Note: the PDK is modified. The flow below ran on IHP SG13G2 with a modified .lib file, in which the cells' delays, pin capacitances and power were randomly rescaled. The results are therefore not those of the original IHP SG13G2. The other PDK files (.lef, .gds, wire RC) are unchanged.

**config.mk**
```make
export PLATFORM = ihp-sg13g2
export DESIGN_NAME = ax3_seg_scan
export DESIGN_NICKNAME = d
export VERILOG_FILES = /design/src/rtl/ax3_seg_scan.sv
export SDC_FILE = /design/constraint.sdc
export NUM_CORES = 1
export LEC_CHECK = 0
export BUFFER_PORTS_ARGS = -buffer_cell sg13g2_buf_4
export CAP_MARGIN = 10
export CORE_MARGIN = 20
export CORE_UTILIZATION = 51
export CTS_CLUSTER_DIAMETER = 80
export DETAILED_ROUTE_END_ITERATION = 7
export LIB_FILES = /design/modified/sg13g2_stdcell_typ_1p20V_25C.lib
export PLACE_DENSITY_LB_ADDON = 0.3
export SETUP_SLACK_MARGIN = 0.02
export SKIP_CTS_REPAIR_TIMING = 1
export SLEW_MARGIN = 20
export SYNTH_ARGS = -nofsm -noshare
export SYNTH_HDL_FRONTEND = slang
export SYNTH_SLANG_ARGS = --single-unit
```
**constraint.sdc**
```tcl
create_clock -name clk -period 2.3 [get_ports clk]
set_clock_uncertainty 0.2 [all_clocks]
set_input_delay 0.23 -clock clk [delete_from_list [all_inputs] [get_ports clk]]
set_output_delay 0.23 -clock clk [all_outputs]
set_load 0.005 [all_outputs]
```
**src/rtl/ax3_seg_scan.sv**
```systemverilog
// Purpose: multiplexed scanner for the AX309 six-digit seven-segment display.
// Latency: hex/hsel/slot are registered and change 1 clk after the qualifying ena_us edge.
// Backpressure: none; the scan free-runs on ena_us and blank only masks the outputs.
module ax3_seg_scan #(
    parameter int NDIG     = 6,
    parameter int SLOT_US  = 1000,
    parameter int BLANK_US = 20
) (
    input  logic       clk,
    input  logic       rst_n,
    input  logic       ena_us,
    input  logic [7:0] seg_hex0,
    input  logic [7:0] seg_hex1,
    input  logic [7:0] seg_hex2,
    input  logic [7:0] seg_hex3,
    input  logic [2:0] bri,
    input  logic       blank,
    output logic [7:0] hex,
    output logic [5:0] hsel,
    output logic [2:0] slot
);

    // Tick counter spans one slot; lit length must also be able to hold SLOT_US itself.
    localparam int CW   = $clog2(SLOT_US);
    localparam int LW   = $clog2(SLOT_US + 1);
    localparam int UNIT = (SLOT_US - BLANK_US) >> 3;

    typedef enum logic [1:0] {
        ST_BLANK = 2'd0,
        ST_ON    = 2'd1,
        ST_OFF   = 2'd2
    } state_t;

    state_t        state, state_nxt;
    logic [CW-1:0] cnt, cnt_nxt;
    logic [2:0]    slot_nxt, slot_dec, ld_slot;
    logic [7:0]    dat, dat_nxt, ld_mask;
    logic [LW-1:0] len, len_nxt, len_calc, on_elapsed;
    logic          primed;
    logic          slot_end, load, dark;
    logic [7:0]    hex_nxt;
    logic [5:0]    hsel_nxt;

    // Next-state: counter, slot rotation, slot-start snapshot and BLANK/ON/OFF sequencing.
    always_comb begin
        slot_end   = ena_us && (cnt == CW'(SLOT_US - 1));
        slot_dec   = (slot == 3'd0) ? 3'(NDIG - 1) : slot - 3'd1;
        // Slot 0 has no preceding slot end, so its snapshot happens on the first tick.
        load       = slot_end || (ena_us && !primed);
        ld_slot    = slot_end ? slot_dec : slot;
        len_calc   = LW'(UNIT) * (LW'(bri) + LW'(1));
        on_elapsed = LW'(cnt) + LW'(1) - LW'(BLANK_US);

        case (ld_slot)
            3'd0:    ld_mask = seg_hex0;
            3'd1:    ld_mask = seg_hex1;
            3'd2:    ld_mask = seg_hex2;
            3'd3:    ld_mask = seg_hex3;
            default: ld_mask = 8'h00;
        endcase

        state_nxt = state;
        cnt_nxt   = cnt;
        slot_nxt  = slot;
        dat_nxt   = dat;
        len_nxt   = len;

        if (slot_end) begin
            cnt_nxt   = '0;
            slot_nxt  = slot_dec;
            state_nxt = ST_BLANK;
        end else if (ena_us) begin
            cnt_nxt = cnt + CW'(1);
            case (state)
                ST_BLANK: if (cnt == CW'(BLANK_US - 1)) state_nxt = ST_ON;
                ST_ON:    if (on_elapsed == len) state_nxt = ST_OFF;
                default:  state_nxt = state;
            endcase
        end

        if (load) begin
            dat_nxt = ld_mask;
            len_nxt = len_calc;
        end

        dark     = blank || (state_nxt != ST_ON);
        hex_nxt  = dark ? 8'hFF : ~dat_nxt;
        hsel_nxt = dark ? 6'h3F : ~(6'b000001 << slot_nxt);
    end

    // State and registered pin drive, all updated on the same edge.
    always_ff @(posedge clk or negedge rst_n) begin
        if (!rst_n) begin
            state  <= ST_BLANK;
            cnt    <= '0;
            slot   <= 3'd0;
            dat    <= 8'h00;
            len    <= '0;
            primed <= 1'b0;
            hex    <= 8'hFF;
            hsel   <= 6'h3F;
        end else begin
            state  <= state_nxt;
            cnt    <= cnt_nxt;
            slot   <= slot_nxt;
            dat    <= dat_nxt;
            len    <= len_nxt;
            primed <= primed | ena_us;
            hex    <= hex_nxt;
            hsel   <= hsel_nxt;
        end
    end

endmodule

```
**ihp-sg13g2_excerpts/config.mk**
```make
# Some lines of ihp-sg13g2/config.mk
# The design's config.mk overrides what is set with ?=.
export DONT_USE_CELLS += \
sg13g2_lgcp_1 \
sg13g2_sighold \
sg13g2_slgcp_1 \
sg13g2_dfrbp_2
export CORE_MARGIN ?= 17.5
export PLACE_DENSITY ?= 0.65
export MIN_ROUTING_LAYER    ?= Metal2
export MAX_ROUTING_LAYER    ?= Metal5
```
**ihp-sg13g2_excerpts/tech.lef**
```lef
# Some lines of ihp-sg13g2/lef/sg13g2_tech.lef
LAYER Metal2
  TYPE ROUTING ;
  DIRECTION VERTICAL ;
  PITCH 0.48 ;
  WIDTH 0.20 ;
END Metal2
LAYER Metal3
  TYPE ROUTING ;
  DIRECTION HORIZONTAL ;
  PITCH 0.42 ;
  WIDTH 0.20 ;
END Metal3
LAYER Metal4
  TYPE ROUTING ;
  DIRECTION VERTICAL ;
  PITCH 0.48 ;
  WIDTH 0.20 ;
END Metal4
LAYER Metal5
  TYPE ROUTING ;
  DIRECTION HORIZONTAL ;
  PITCH 0.42 ;
  WIDTH 0.20 ;
END Metal5
# Some lines of ihp-sg13g2/lef/sg13g2_stdcell.lef
SITE CoreSite
  CLASS CORE ;
  SIZE 0.48 BY 3.78 ;
END CoreSite
```
**ihp-sg13g2_excerpts/setRC.tcl**
```tcl
# Some lines of ihp-sg13g2/setRC.tcl
# Resistance in kohm and capacitance in pF, per um of wire. Final timing uses extracted values instead.
set_layer_rc -layer Metal2 -resistance 2.53519E-03 -capacitance 1.69121E-04
set_layer_rc -layer Metal3 -resistance 1.54329E-03 -capacitance 1.82832E-04
set_layer_rc -layer Metal4 -resistance 6.31424E-04 -capacitance 1.66454E-04
set_layer_rc -layer Metal5 -resistance 6.84051E-04 -capacitance 8.57431E-05
set_wire_rc -signal -resistance 2.07259E-03 -capacitance 1.73072E-04
set_wire_rc -clock -resistance 2.48603E-03 -capacitance 1.44812E-04
```
**ihp-sg13g2_excerpts/modified/cells.lib**
```liberty
/* modified .lib: these are not the original PDK's values */
/* An excerpt, not the whole library; the values are the modified ones that the flow read. It holds,
   for a selection of cell families, the type with the most total area after synthesis. Some cells
   of the worst setup path after synthesis are included. Some of that path's arcs have their delay
   table, with only the index points near the path's slews and loads. Where several tables fit an
   arc's edges, the slowest sets its delay; tables that set no delay on this path are left out. The
   other tables are samples, cut to their first index points. Other cells, attributes and tables are
   omitted. */
/* /design/modified/sg13g2_stdcell_typ_1p20V_25C.lib (modified) */
library (sg13g2_stdcell_typ_1p20V_25C) {
  delay_model : table_lookup;
  capacitive_load_unit (1,pf);
  leakage_power_unit : "1pW";
  time_unit : "1ns";
  voltage_unit : "1V";
  nom_voltage : 1.2;
  power_lut_template (POWER_7x7ds1) {
    variable_1 : input_transition_time;
    variable_2 : total_output_net_capacitance;
  }
  lu_table_template (TIMING_DELAY_7x7ds1) {
    variable_1 : input_net_transition;
    variable_2 : total_output_net_capacitance;
  }
  power_lut_template (passive_POWER_7x1ds1) {
    variable_1 : input_transition_time;
  }
  cell (sg13g2_a21o_2) {
    area : 14.5152;
    cell_leakage_power : 186.16;
    pin (X) {
      direction : "output";
      function : "((A1*A2)+B1)";
      timing () {
        related_pin : "B1";
        timing_sense : positive_unate;
        timing_type : combinational;
        when : "(A1 * !A2)";
        cell_rise (TIMING_DELAY_7x7ds1) {
          index_1 ("0.0186, 0.0966, 0.174");
          index_2 ("0.001, 0.0468");
          values ( \
            "0.0811271, 0.184498", \
            "0.134805, 0.240794", \
            "0.168892, 0.279269" \
          );
        }
      }
    }
    pin (A1) {
      direction : "input";
      capacitance : 0.00272481;
      rise_capacitance : 0.00269276;
      fall_capacitance : 0.00275686;
    }
    pin (A2) {
      direction : "input";
      capacitance : 0.00271884;
      rise_capacitance : 0.00274428;
      fall_capacitance : 0.00269339;
    }
    pin (B1) {
      direction : "input";
      capacitance : 0.00258362;
      rise_capacitance : 0.00262755;
      fall_capacitance : 0.00253968;
    }
  }
  cell (sg13g2_and2_1) {
    area : 9.072;
    cell_leakage_power : 89.4465;
    pin (X) {
      direction : "output";
      function : "(A*B)";
    }
    pin (A) {
      direction : "input";
      capacitance : 0.00366129;
      rise_capacitance : 0.00366389;
      fall_capacitance : 0.00365867;
    }
    pin (B) {
      direction : "input";
      capacitance : 0.00365201;
      rise_capacitance : 0.00372888;
      fall_capacitance : 0.00357515;
    }
  }
  cell (sg13g2_and4_2) {
    area : 16.3296;
    pin (X) {
      direction : "output";
      function : "(A*B*C*D)";
      timing () {
        related_pin : "C";
        timing_sense : positive_unate;
        timing_type : combinational;
        cell_rise (TIMING_DELAY_7x7ds1) {
          index_1 ("0.0186, 0.0966, 0.174");
          index_2 ("0.001, 0.0468");
          values ( \
            "0.180512, 0.289091", \
            "0.212413, 0.321793", \
            "0.238184, 0.348829" \
          );
        }
      }
    }
    pin (A) {
      direction : "input";
      capacitance : 0.00341808;
      rise_capacitance : 0.00340553;
      fall_capacitance : 0.00343066;
    }
    pin (B) {
      direction : "input";
      capacitance : 0.00358932;
      rise_capacitance : 0.00364568;
      fall_capacitance : 0.00353297;
    }
    pin (C) {
      direction : "input";
      capacitance : 0.00358616;
      rise_capacitance : 0.00365586;
      fall_capacitance : 0.00351647;
    }
    pin (D) {
      direction : "input";
      capacitance : 0.00359582;
      rise_capacitance : 0.00367907;
      fall_capacitance : 0.00351258;
    }
  }
  cell (sg13g2_buf_16) {
    area : 45.36;
    pin (X) {
      direction : "output";
      function : "A";
      timing () {
        related_pin : "A";
        timing_sense : positive_unate;
        timing_type : combinational;
        cell_rise (TIMING_DELAY_7x7ds1) {
          index_1 ("0.0966, 0.174, 0.3294");
          index_2 ("0.001, 0.3744");
          values ( \
            "0.105779, 0.190717", \
            "0.133369, 0.220585", \
            "0.173491, 0.265517" \
          );
        }
      }
    }
    pin (A) {
      direction : "input";
      capacitance : 0.0161974;
      rise_capacitance : 0.016469;
      fall_capacitance : 0.0159258;
    }
  }
  cell (sg13g2_buf_8) {
    area : 23.5872;
    cell_leakage_power : 512.591;
    pin (X) {
      direction : "output";
      function : "A";
    }
    pin (A) {
      direction : "input";
      capacitance : 0.00813749;
      rise_capacitance : 0.00827341;
      fall_capacitance : 0.00800158;
    }
  }
  cell (sg13g2_dfrbpq_1) {
    area : 48.9888;
    cell_leakage_power : 387.992;
    pin (Q) {
      direction : "output";
      function : "IQ";
      timing () {
        related_pin : "CLK";
        timing_sense : non_unate;
        timing_type : rising_edge;
        cell_rise (TIMING_DELAY_7x7ds1) {
          index_1 ("0.0186, 0.0966");
          index_2 ("0.001, 0.0234");
          values ( \
            "0.215711, 0.305747", \
            "0.267559, 0.358389" \
          );
        }
      }
    }
    pin (CLK) {
      direction : "input";
      capacitance : 0.00265889;
      rise_capacitance : 0.00285058;
      fall_capacitance : 0.00243526;
      internal_power () {
        rise_power (passive_POWER_7x1ds1) {
          index_1 ("0.0186, 0.0966");
          values ( \
            "0.0156865, 0.0151379" \
          );
        }
      }
    }
    pin (D) {
      direction : "input";
      capacitance : 0.00136284;
      rise_capacitance : 0.00135315;
      fall_capacitance : 0.00137253;
    }
    pin (RESET_B) {
      direction : "input";
      capacitance : 0.00488319;
      rise_capacitance : 0.00489273;
      fall_capacitance : 0.00487524;
    }
    ff (IQ,IQN) {
      clear : "RESET_B'";
      clocked_on : "CLK";
      next_state : "D";
    }
  }
  cell (sg13g2_inv_1) {
    area : 5.4432;
    cell_leakage_power : 28.3514;
    pin (Y) {
      direction : "output";
      function : "!(A)";
      timing () {
        related_pin : "A";
        timing_sense : negative_unate;
        timing_type : combinational;
        cell_rise (TIMING_DELAY_7x7ds1) {
          index_1 ("0.0186, 0.0966");
          index_2 ("0.001, 0.0234");
          values ( \
            "0.0222099, 0.0916887", \
            "0.0430201, 0.137569" \
          );
        }
      }
    }
    pin (A) {
      direction : "input";
      capacitance : 0.00283878;
      rise_capacitance : 0.00289001;
      fall_capacitance : 0.00278755;
    }
  }
  cell (sg13g2_mux2_1) {
    area : 18.144;
    cell_leakage_power : 145.34;
    pin (X) {
      direction : "output";
      function : "(!S*A0)+(S*A1)";
      internal_power () {
        related_pin : "S";
        rise_power (POWER_7x7ds1) {
          index_1 ("0.0186, 0.0966, 0.174");
          index_2 ("0.001, 0.0234");
          values ( \
            "0.0126167, 0.0131457", \
            "0.0124897, 0.012992", \
            "0.0124464, 0.0128502" \
          );
        }
      }
    }
    pin (A0) {
      direction : "input";
      capacitance : 0.00300299;
      rise_capacitance : 0.00304885;
      fall_capacitance : 0.00295713;
    }
    pin (A1) {
      direction : "input";
      capacitance : 0.00311538;
      rise_capacitance : 0.00316105;
      fall_capacitance : 0.00306971;
    }
    pin (S) {
      direction : "input";
      capacitance : 0.00545433;
      rise_capacitance : 0.00550432;
      fall_capacitance : 0.00540435;
    }
  }
  cell (sg13g2_mux2_2) {
    area : 19.9584;
    pin (X) {
      direction : "output";
      function : "(!S*A0)+(S*A1)";
      timing () {
        related_pin : "S";
        timing_sense : negative_unate;
        timing_type : combinational;
        when : "(A0 * !A1)";
        cell_fall (TIMING_DELAY_7x7ds1) {
          index_1 ("0.0966, 0.174, 0.3294");
          index_2 ("0.001, 0.0468, 0.078");
          values ( \
            "0.297708, 0.419131, 0.477405", \
            "0.330521, 0.451645, 0.510176", \
            "0.37771, 0.498766, 0.557003" \
          );
        }
      }
    }
    pin (A0) {
      direction : "input";
      capacitance : 0.00299385;
      rise_capacitance : 0.00303647;
      fall_capacitance : 0.00295121;
    }
    pin (A1) {
      direction : "input";
      capacitance : 0.00310529;
      rise_capacitance : 0.00314807;
      fall_capacitance : 0.00306251;
    }
    pin (S) {
      direction : "input";
      capacitance : 0.00544555;
      rise_capacitance : 0.00549569;
      fall_capacitance : 0.00539541;
    }
  }
  cell (sg13g2_nand2_1) {
    area : 7.2576;
    cell_leakage_power : 38.1854;
    pin (Y) {
      direction : "output";
      function : "!(A*B)";
    }
    pin (A) {
      direction : "input";
      capacitance : 0.00375171;
      rise_capacitance : 0.00380593;
      fall_capacitance : 0.00369749;
    }
    pin (B) {
      direction : "input";
      capacitance : 0.00387156;
      rise_capacitance : 0.00402484;
      fall_capacitance : 0.00371826;
    }
  }
  cell (sg13g2_nand4_1) {
    area : 10.8864;
    pin (Y) {
      direction : "output";
      function : "!(A*B*C*D)";
      timing () {
        related_pin : "A";
        timing_sense : negative_unate;
        timing_type : combinational;
        cell_fall (TIMING_DELAY_7x7ds1) {
          index_1 ("0.0186, 0.0966");
          index_2 ("0.001, 0.0234");
          values ( \
            "0.0817133, 0.33778", \
            "0.119096, 0.385386" \
          );
        }
      }
    }
    pin (A) {
      direction : "input";
      capacitance : 0.00373234;
      rise_capacitance : 0.00377321;
      fall_capacitance : 0.00369145;
    }
    pin (B) {
      direction : "input";
      capacitance : 0.00391344;
      rise_capacitance : 0.00403907;
      fall_capacitance : 0.0037878;
    }
    pin (C) {
      direction : "input";
      capacitance : 0.00393779;
      rise_capacitance : 0.00407995;
      fall_capacitance : 0.00379564;
    }
    pin (D) {
      direction : "input";
      capacitance : 0.00389914;
      rise_capacitance : 0.00405765;
      fall_capacitance : 0.00374065;
    }
  }
  cell (sg13g2_nor2_2) {
    area : 10.8864;
    pin (Y) {
      direction : "output";
      function : "!(A+B)";
      timing () {
        related_pin : "B";
        timing_sense : negative_unate;
        timing_type : combinational;
        cell_rise (TIMING_DELAY_7x7ds1) {
          index_1 ("0.174, 0.3294, 0.6408");
          index_2 ("0.001, 0.0234, 0.039");
          values ( \
            "0.0640104, 0.166461, 0.218798", \
            "0.0790962, 0.211147, 0.274688", \
            "0.0989028, 0.274516, 0.357332" \
          );
        }
      }
    }
    pin (A) {
      direction : "input";
      capacitance : 0.00545512;
      rise_capacitance : 0.00541214;
      fall_capacitance : 0.0054981;
    }
    pin (B) {
      direction : "input";
      capacitance : 0.00526806;
      rise_capacitance : 0.00540605;
      fall_capacitance : 0.00513006;
    }
  }
  cell (sg13g2_nor2b_1) {
    area : 9.072;
    cell_leakage_power : 56.0109;
    pin (Y) {
      direction : "output";
      function : "!(A+!B_N)";
    }
    pin (A) {
      direction : "input";
      capacitance : 0.00274807;
      rise_capacitance : 0.00281754;
      fall_capacitance : 0.00267861;
    }
    pin (B_N) {
      direction : "input";
      capacitance : 0.00212997;
      rise_capacitance : 0.00215836;
      fall_capacitance : 0.0021016;
    }
  }
  cell (sg13g2_o21ai_1) {
    area : 9.072;
    cell_leakage_power : 59.5208;
    pin (Y) {
      direction : "output";
      function : "!((A1+A2)*B1)";
      timing () {
        related_pin : "A2";
        timing_sense : negative_unate;
        timing_type : combinational;
        cell_rise (TIMING_DELAY_7x7ds1) {
          index_1 ("0.0186, 0.0966, 0.174");
          index_2 ("0.001, 0.0234, 0.039");
          values ( \
            "0.0883105, 0.32671, 0.488841", \
            "0.132725, 0.380508, 0.543171", \
            "0.163898, 0.43306, 0.596385" \
          );
        }
      }
      internal_power () {
        related_pin : "B1";
        rise_power (POWER_7x7ds1) {
          index_1 ("0.0186, 0.0966");
          index_2 ("0.001, 0.0234");
          values ( \
            "0.00312431, 0.00407176", \
            "0.00284137, 0.00363633" \
          );
        }
      }
    }
    pin (A1) {
      direction : "input";
      capacitance : 0.00394471;
      rise_capacitance : 0.00405309;
      fall_capacitance : 0.00383634;
    }
    pin (A2) {
      direction : "input";
      capacitance : 0.0039085;
      rise_capacitance : 0.00412722;
      fall_capacitance : 0.00368978;
    }
    pin (B1) {
      direction : "input";
      capacitance : 0.00375527;
      rise_capacitance : 0.00386056;
      fall_capacitance : 0.00364998;
    }
  }
  cell (sg13g2_or2_1) {
    area : 9.072;
    cell_leakage_power : 91.916;
    pin (X) {
      direction : "output";
      function : "(A+B)";
      timing () {
        related_pin : "A";
        timing_sense : positive_unate;
        timing_type : combinational;
        cell_rise (TIMING_DELAY_7x7ds1) {
          index_1 ("0.0186, 0.0966");
          index_2 ("0.001, 0.0234, 0.039");
          values ( \
            "0.0580577, 0.126011, 0.170747", \
            "0.0963363, 0.164829, 0.209619" \
          );
        }
      }
    }
    pin (A) {
      direction : "input";
      capacitance : 0.00318469;
      rise_capacitance : 0.0031725;
      fall_capacitance : 0.00319687;
    }
    pin (B) {
      direction : "input";
      capacitance : 0.00296328;
      rise_capacitance : 0.00303016;
      fall_capacitance : 0.0028964;
    }
  }
  cell (sg13g2_xnor2_1) {
    area : 14.5152;
    cell_leakage_power : 124.651;
    pin (Y) {
      direction : "output";
      function : "!(A^B)";
      timing () {
        related_pin : "A";
        timing_sense : non_unate;
        timing_type : combinational;
        cell_rise (TIMING_DELAY_7x7ds1) {
          index_1 ("0.0186, 0.0966");
          index_2 ("0.001, 0.0234");
          values ( \
            "0.0739787, 0.253524", \
            "0.111435, 0.297273" \
          );
        }
      }
    }
    pin (A) {
      direction : "input";
      capacitance : 0.00798294;
      rise_capacitance : 0.00803007;
      fall_capacitance : 0.00793581;
    }
    pin (B) {
      direction : "input";
      capacitance : 0.0072254;
      rise_capacitance : 0.00725565;
      fall_capacitance : 0.00719515;
    }
  }
}
```
(results with the modified .lib)
; ---- Cells and area after synthesis, for the excerpt's cell types
[synth_cells_by_type]
columns = cell_type, count, area_um2
row1 = dfrbpq_1, 47, 2302.5
row2 = mux2_1, 17, 308.4
row3 = o21ai_1, 34, 308.4
row4 = inv_1, 37, 201.4
row5 = nand2_1, 24, 174.2
row6 = and2_1, 16, 145.2
row7 = xnor2_1, 10, 145.2
row8 = a21o_2, 8, 116.1
row9 = nand4_1, 10, 108.9
row10 = nor2b_1, 11, 99.8
row11 = buf_8, 4, 94.3
row12 = buf_16, 1, 45.4
row13 = or2_1, 5, 45.4
row14 = mux2_2, 1, 20.0
row15 = and4_2, 1, 16.3
row16 = nor2_2, 1, 10.9
row17 = types not in the excerpt (19), 76, 794.6
row18 = total, 303, 4936.8

; ---- Worst setup path after synthesis, arc by arc
; OpenSTA, ideal clock, no wires.
[synth_launch]
path_type = register to register
launch_clock_arrival_ns = 0.0000
[synth_arcs]
columns = cell_type, arc, edges, input_transition_ns, output_load_pF, cell_delay_ns
row1 = dfrbpq_1, CLK to Q, rise to rise, 0.0000, 0.0165, 0.2654
row2 = buf_16, A to X, rise to rise, 0.1056, 0.0363, 0.1170
row3 = and4_2, C to X, rise to rise, 0.0305, 0.0153, 0.2194
row4 = nand4_1, A to Y, rise to fall, 0.0738, 0.0118, 0.2351
row5 = nor2_2, B to Y, fall to rise, 0.2398, 0.0273, 0.1997
row6 = mux2_2, S to X, rise to fall, 0.1706, 0.0080, 0.3476
row7 = buf_8, A to X, fall to fall, 0.0690, 0.0295, 0.1098
row8 = o21ai_1, A2 to Y, fall to rise, 0.0319, 0.0026, 0.1133
row9 = a21o_2, B1 to X, rise to rise, 0.0979, 0.0051, 0.1448
row10 = and2_1, B to X, rise to rise, 0.0441, 0.0014, 0.0903
[synth_path_end]
arrival_time_ns = 1.8425
required_ns = 1.9382
slack_ns = 0.0957

(results with the modified .lib)
==> key figures <==
Global routing
  – Initial antenna violation count: 0
  – Global router's overall resource usage: 6.365%
  – GR Overflow Total: 0
  – Largest net degree at the start of global routing: 9
  – Vias in the first global route: 2190
  – First-pass GRT wire length: 13930 um

Route
  – Drc violations: 0
  – Drt initial violations: approximately 140
  – Detail Route Antenna Nets: 0
  – WL/cell: 22.51 um
  – Vias per inst: between 5 and 6
  – Routed wire length: between 8000 and 9000 um
  – First-pass DRT Iterations: 4
  – Vias: 2236

Clocking
  – CTS clk-pin slew, worst paths: 0.05 ns
  – CTS Sinks: 47
  – CTS Buffer Depth: 2
  – CTS Buf Count: 9
  – H-tree Lvls: 3
  – Latest clock arrival within the worst-skew pair: approximately 0.26 ns
  – CTS tree: built
  – Clk root buf: buf_4

Worst hold path
  – Hold Crit Class: input port to flip-flop

Timing
  – Hold_ws: 0.07833 ns
  – Fin crit share: 97.44%
  – Unrepaired setup endpoints after global routing: true
  – Slew Viols, Final: 0
  – Slew HR: 87.23%
  – Fin crit period: ~2.2 ns
  – Final Hold Viols: 0
  – Max-fanout violation count: 0
  – Slew @ Worst Pin: roughly 0.32 ns
  – Max Freq: 446.2 MHz
  – # setup viols final: 0
  – Setup WS post-layout: 0.05880 ns

Floorplanning
  – Num ports: 56
  – Die height: 138.4 um
  – Die ar.: 19150 um^2
  – Die W: 138.4 um
  – N_taps: 0
  – CORE AREA: 9253 um^2
  – Num rows: 25
  – Starting Density: 53.35%

Final layout
  – Antenna fix cells: 0
  – Final Util: 65.02%
  – Final non-filler cell total: between 300 and 400
  – Final nets: 435
  – Share of post-route cells with drive strength above 1: 23.29%
  – Fillcell total: 483
  – Area Growth Syn to Fin: 21.87%

Critical path
  – Req. time, crit path: 2.18 ns
  – Type of destination of the critical path: flip-flop
  – Crit path kind: flip-flop to flip-flop
  – Crit start category: flip-flop
  – Worst Path Arrival: 2.13 ns
  – Worst Path Max Fanout: 8

Synth
  – Mean Syn Cell Area: about 16 um^2
  – Primary FF master, synth: dfrbpq_1
  – Syn Nets: approximately 340
  – YS warnings: 1
  – Yosys cell types: 35
  – Synthesized area: roughly 5000 um^2
  – Synth Instances: a little over 300
  – #FFs+latches synth: 47
  – Sequential area share after synthesis: about 47%

Power
  – VDD IR max: 4.372 mV
  – PD cells: 454.2 nW/um^2
  – P_leak: 123.9 nW

Placed design
  – GPL Wtd Cong: 0.5145
  – Place WS: around 0.052 ns
  – Number of port buffers: 55
  – Dpl hpwl: 7110 um
  – Placed Cells incl. Taps: around 380

Outcome
  – Status: finished clean

Job
  – Max-cap violations: 0
## metrics by stage
step	total power, mW	TNS [ns]	area (um^2)
floorplan	2.307	0	4937
global placement	2.365	0	5766
detailed placement	2.378	0	5766
CTS	2.700	0	5902
global route	2.822	-0.04030	6017
finish	2.733	0	6017
## final cells by class
type / count / area [um^2] / area share (%)
multi-input cells: 197 / 2157 / 35.86
clock inverters: 1 / 5.443 / 0.09047
flip-flops and latches: 47 / 2308 / 38.36
clock buffers: 9 / 130.6 / 2.171
inverters: 37 / 201.4 / 3.347
repair buffers: 104 / 1214 / 20.17
## power breakdown
part	total (mW)	switching, mW	internal (mW)
logic	0.597	0.258	0.339
registers	1.80	0.0434	1.76
clock network	0.332	0.157	0.175
## worst paths after layout
path | from | to | slack, ns | cells past startpoint
setup / recovery | cnt[2]$_DFFE_PN0P_ | hsel[4]$_DFF_PN1_ | 0.06 | 9
hold / removal | bri[1] | len[8]$_DFFE_PN0P_ | 0.08 | 2
setup reg to reg | cnt[2]$_DFFE_PN0P_ | hsel[4]$_DFF_PN1_ | 0.06 | 9
hold reg to reg | primed$_DFF_PN0_ | primed$_DFF_PN0_ | 0.20 | 1
max in group asynchronous | rst_n | primed$_DFF_PN0_ | 0.82 | 4
min in group asynchronous | rst_n | hsel[0]$_DFF_PN1_ | 0.45 | 2
## synth_stat cells (2+ instances only)
library cell  number  area share (%)
buf_1              5            0.74
o21ai_1           34             6.2
nor3_1             5            0.92
and4_1             3            0.88
xor2_1             3            0.88
buf_4              5             1.5
dfrbpq_1          47              47
mux2_1            17             6.2
inv_1             37             4.1
and3_1             4             1.0
and2_1            16             2.9
nand4_1           10             2.2
buf_2              7             1.3
a21oi_1            3            0.55
nor2b_1           11             2.0
a21o_1             2            0.51
a221oi_1           2            0.59
nand3_1            5            0.92
xnor2_1           10             2.9
buf_8              4             1.9
a22oi_1            4            0.88
nand2_1           24             3.5
nor2_1            13             1.9
or2_1              5            0.92
a21o_2             8             2.4
or3_1              3            0.77
nor4_1             3            0.66
nand2b_1           6             1.1
## per-layer routing
layer | vias up | track usage, % | routed length, um
Metal1 | 1225 | - | -
Metal2 | 948 | 17.17 | 5035
Metal3 | 57 | 9.282 | 3572
Metal4 | 6 | 0 | 255
Metal5 | - | 0 | 27
## flip-flops by register name, indices dropped and copies added, names as in the netlist
signal,cells
cnt,10
dat,8
hex,8
hsel,6
len,9
primed,1
slot,3
state,2
## layout by cell type (no fill, tap or decap), types with 6 or more instances in the layout
cell type  synthesis  routed
a21o_2             8       8
nor2b_1           11      10
and2_1            16      16
mux2_1            17      17
inv_1             37      38
buf_2              7       6
xnor2_1           10      10
dfrbpq_1          47      44
nand2_1           24      24
buf_1              5      38
nand2b_1           6       6
buf_4              5      66
nand4_1           10      10
nor2_1            13      13
o21ai_1           34      34
## critical path, stage by stage (launching register included)
cell and delay, ns:
dfrbpq_2 0.27, buf_2 0.15, or2_1 0.16, nor3_1 0.11
nand3_1 0.19, nor4_2 0.21, o21ai_1 0.21, nor4_2 0.19
buf_4 0.19, and4_1 0.19
## logic make-up after synthesis
group	share of synthesized area, %
mux	6.652
xor+xnor	3.822
buf+inv	10.40
compound gates	11.13
flops	46.64
simple gates	21.35
Note: power is estimated with default switching activity, not from simulation.
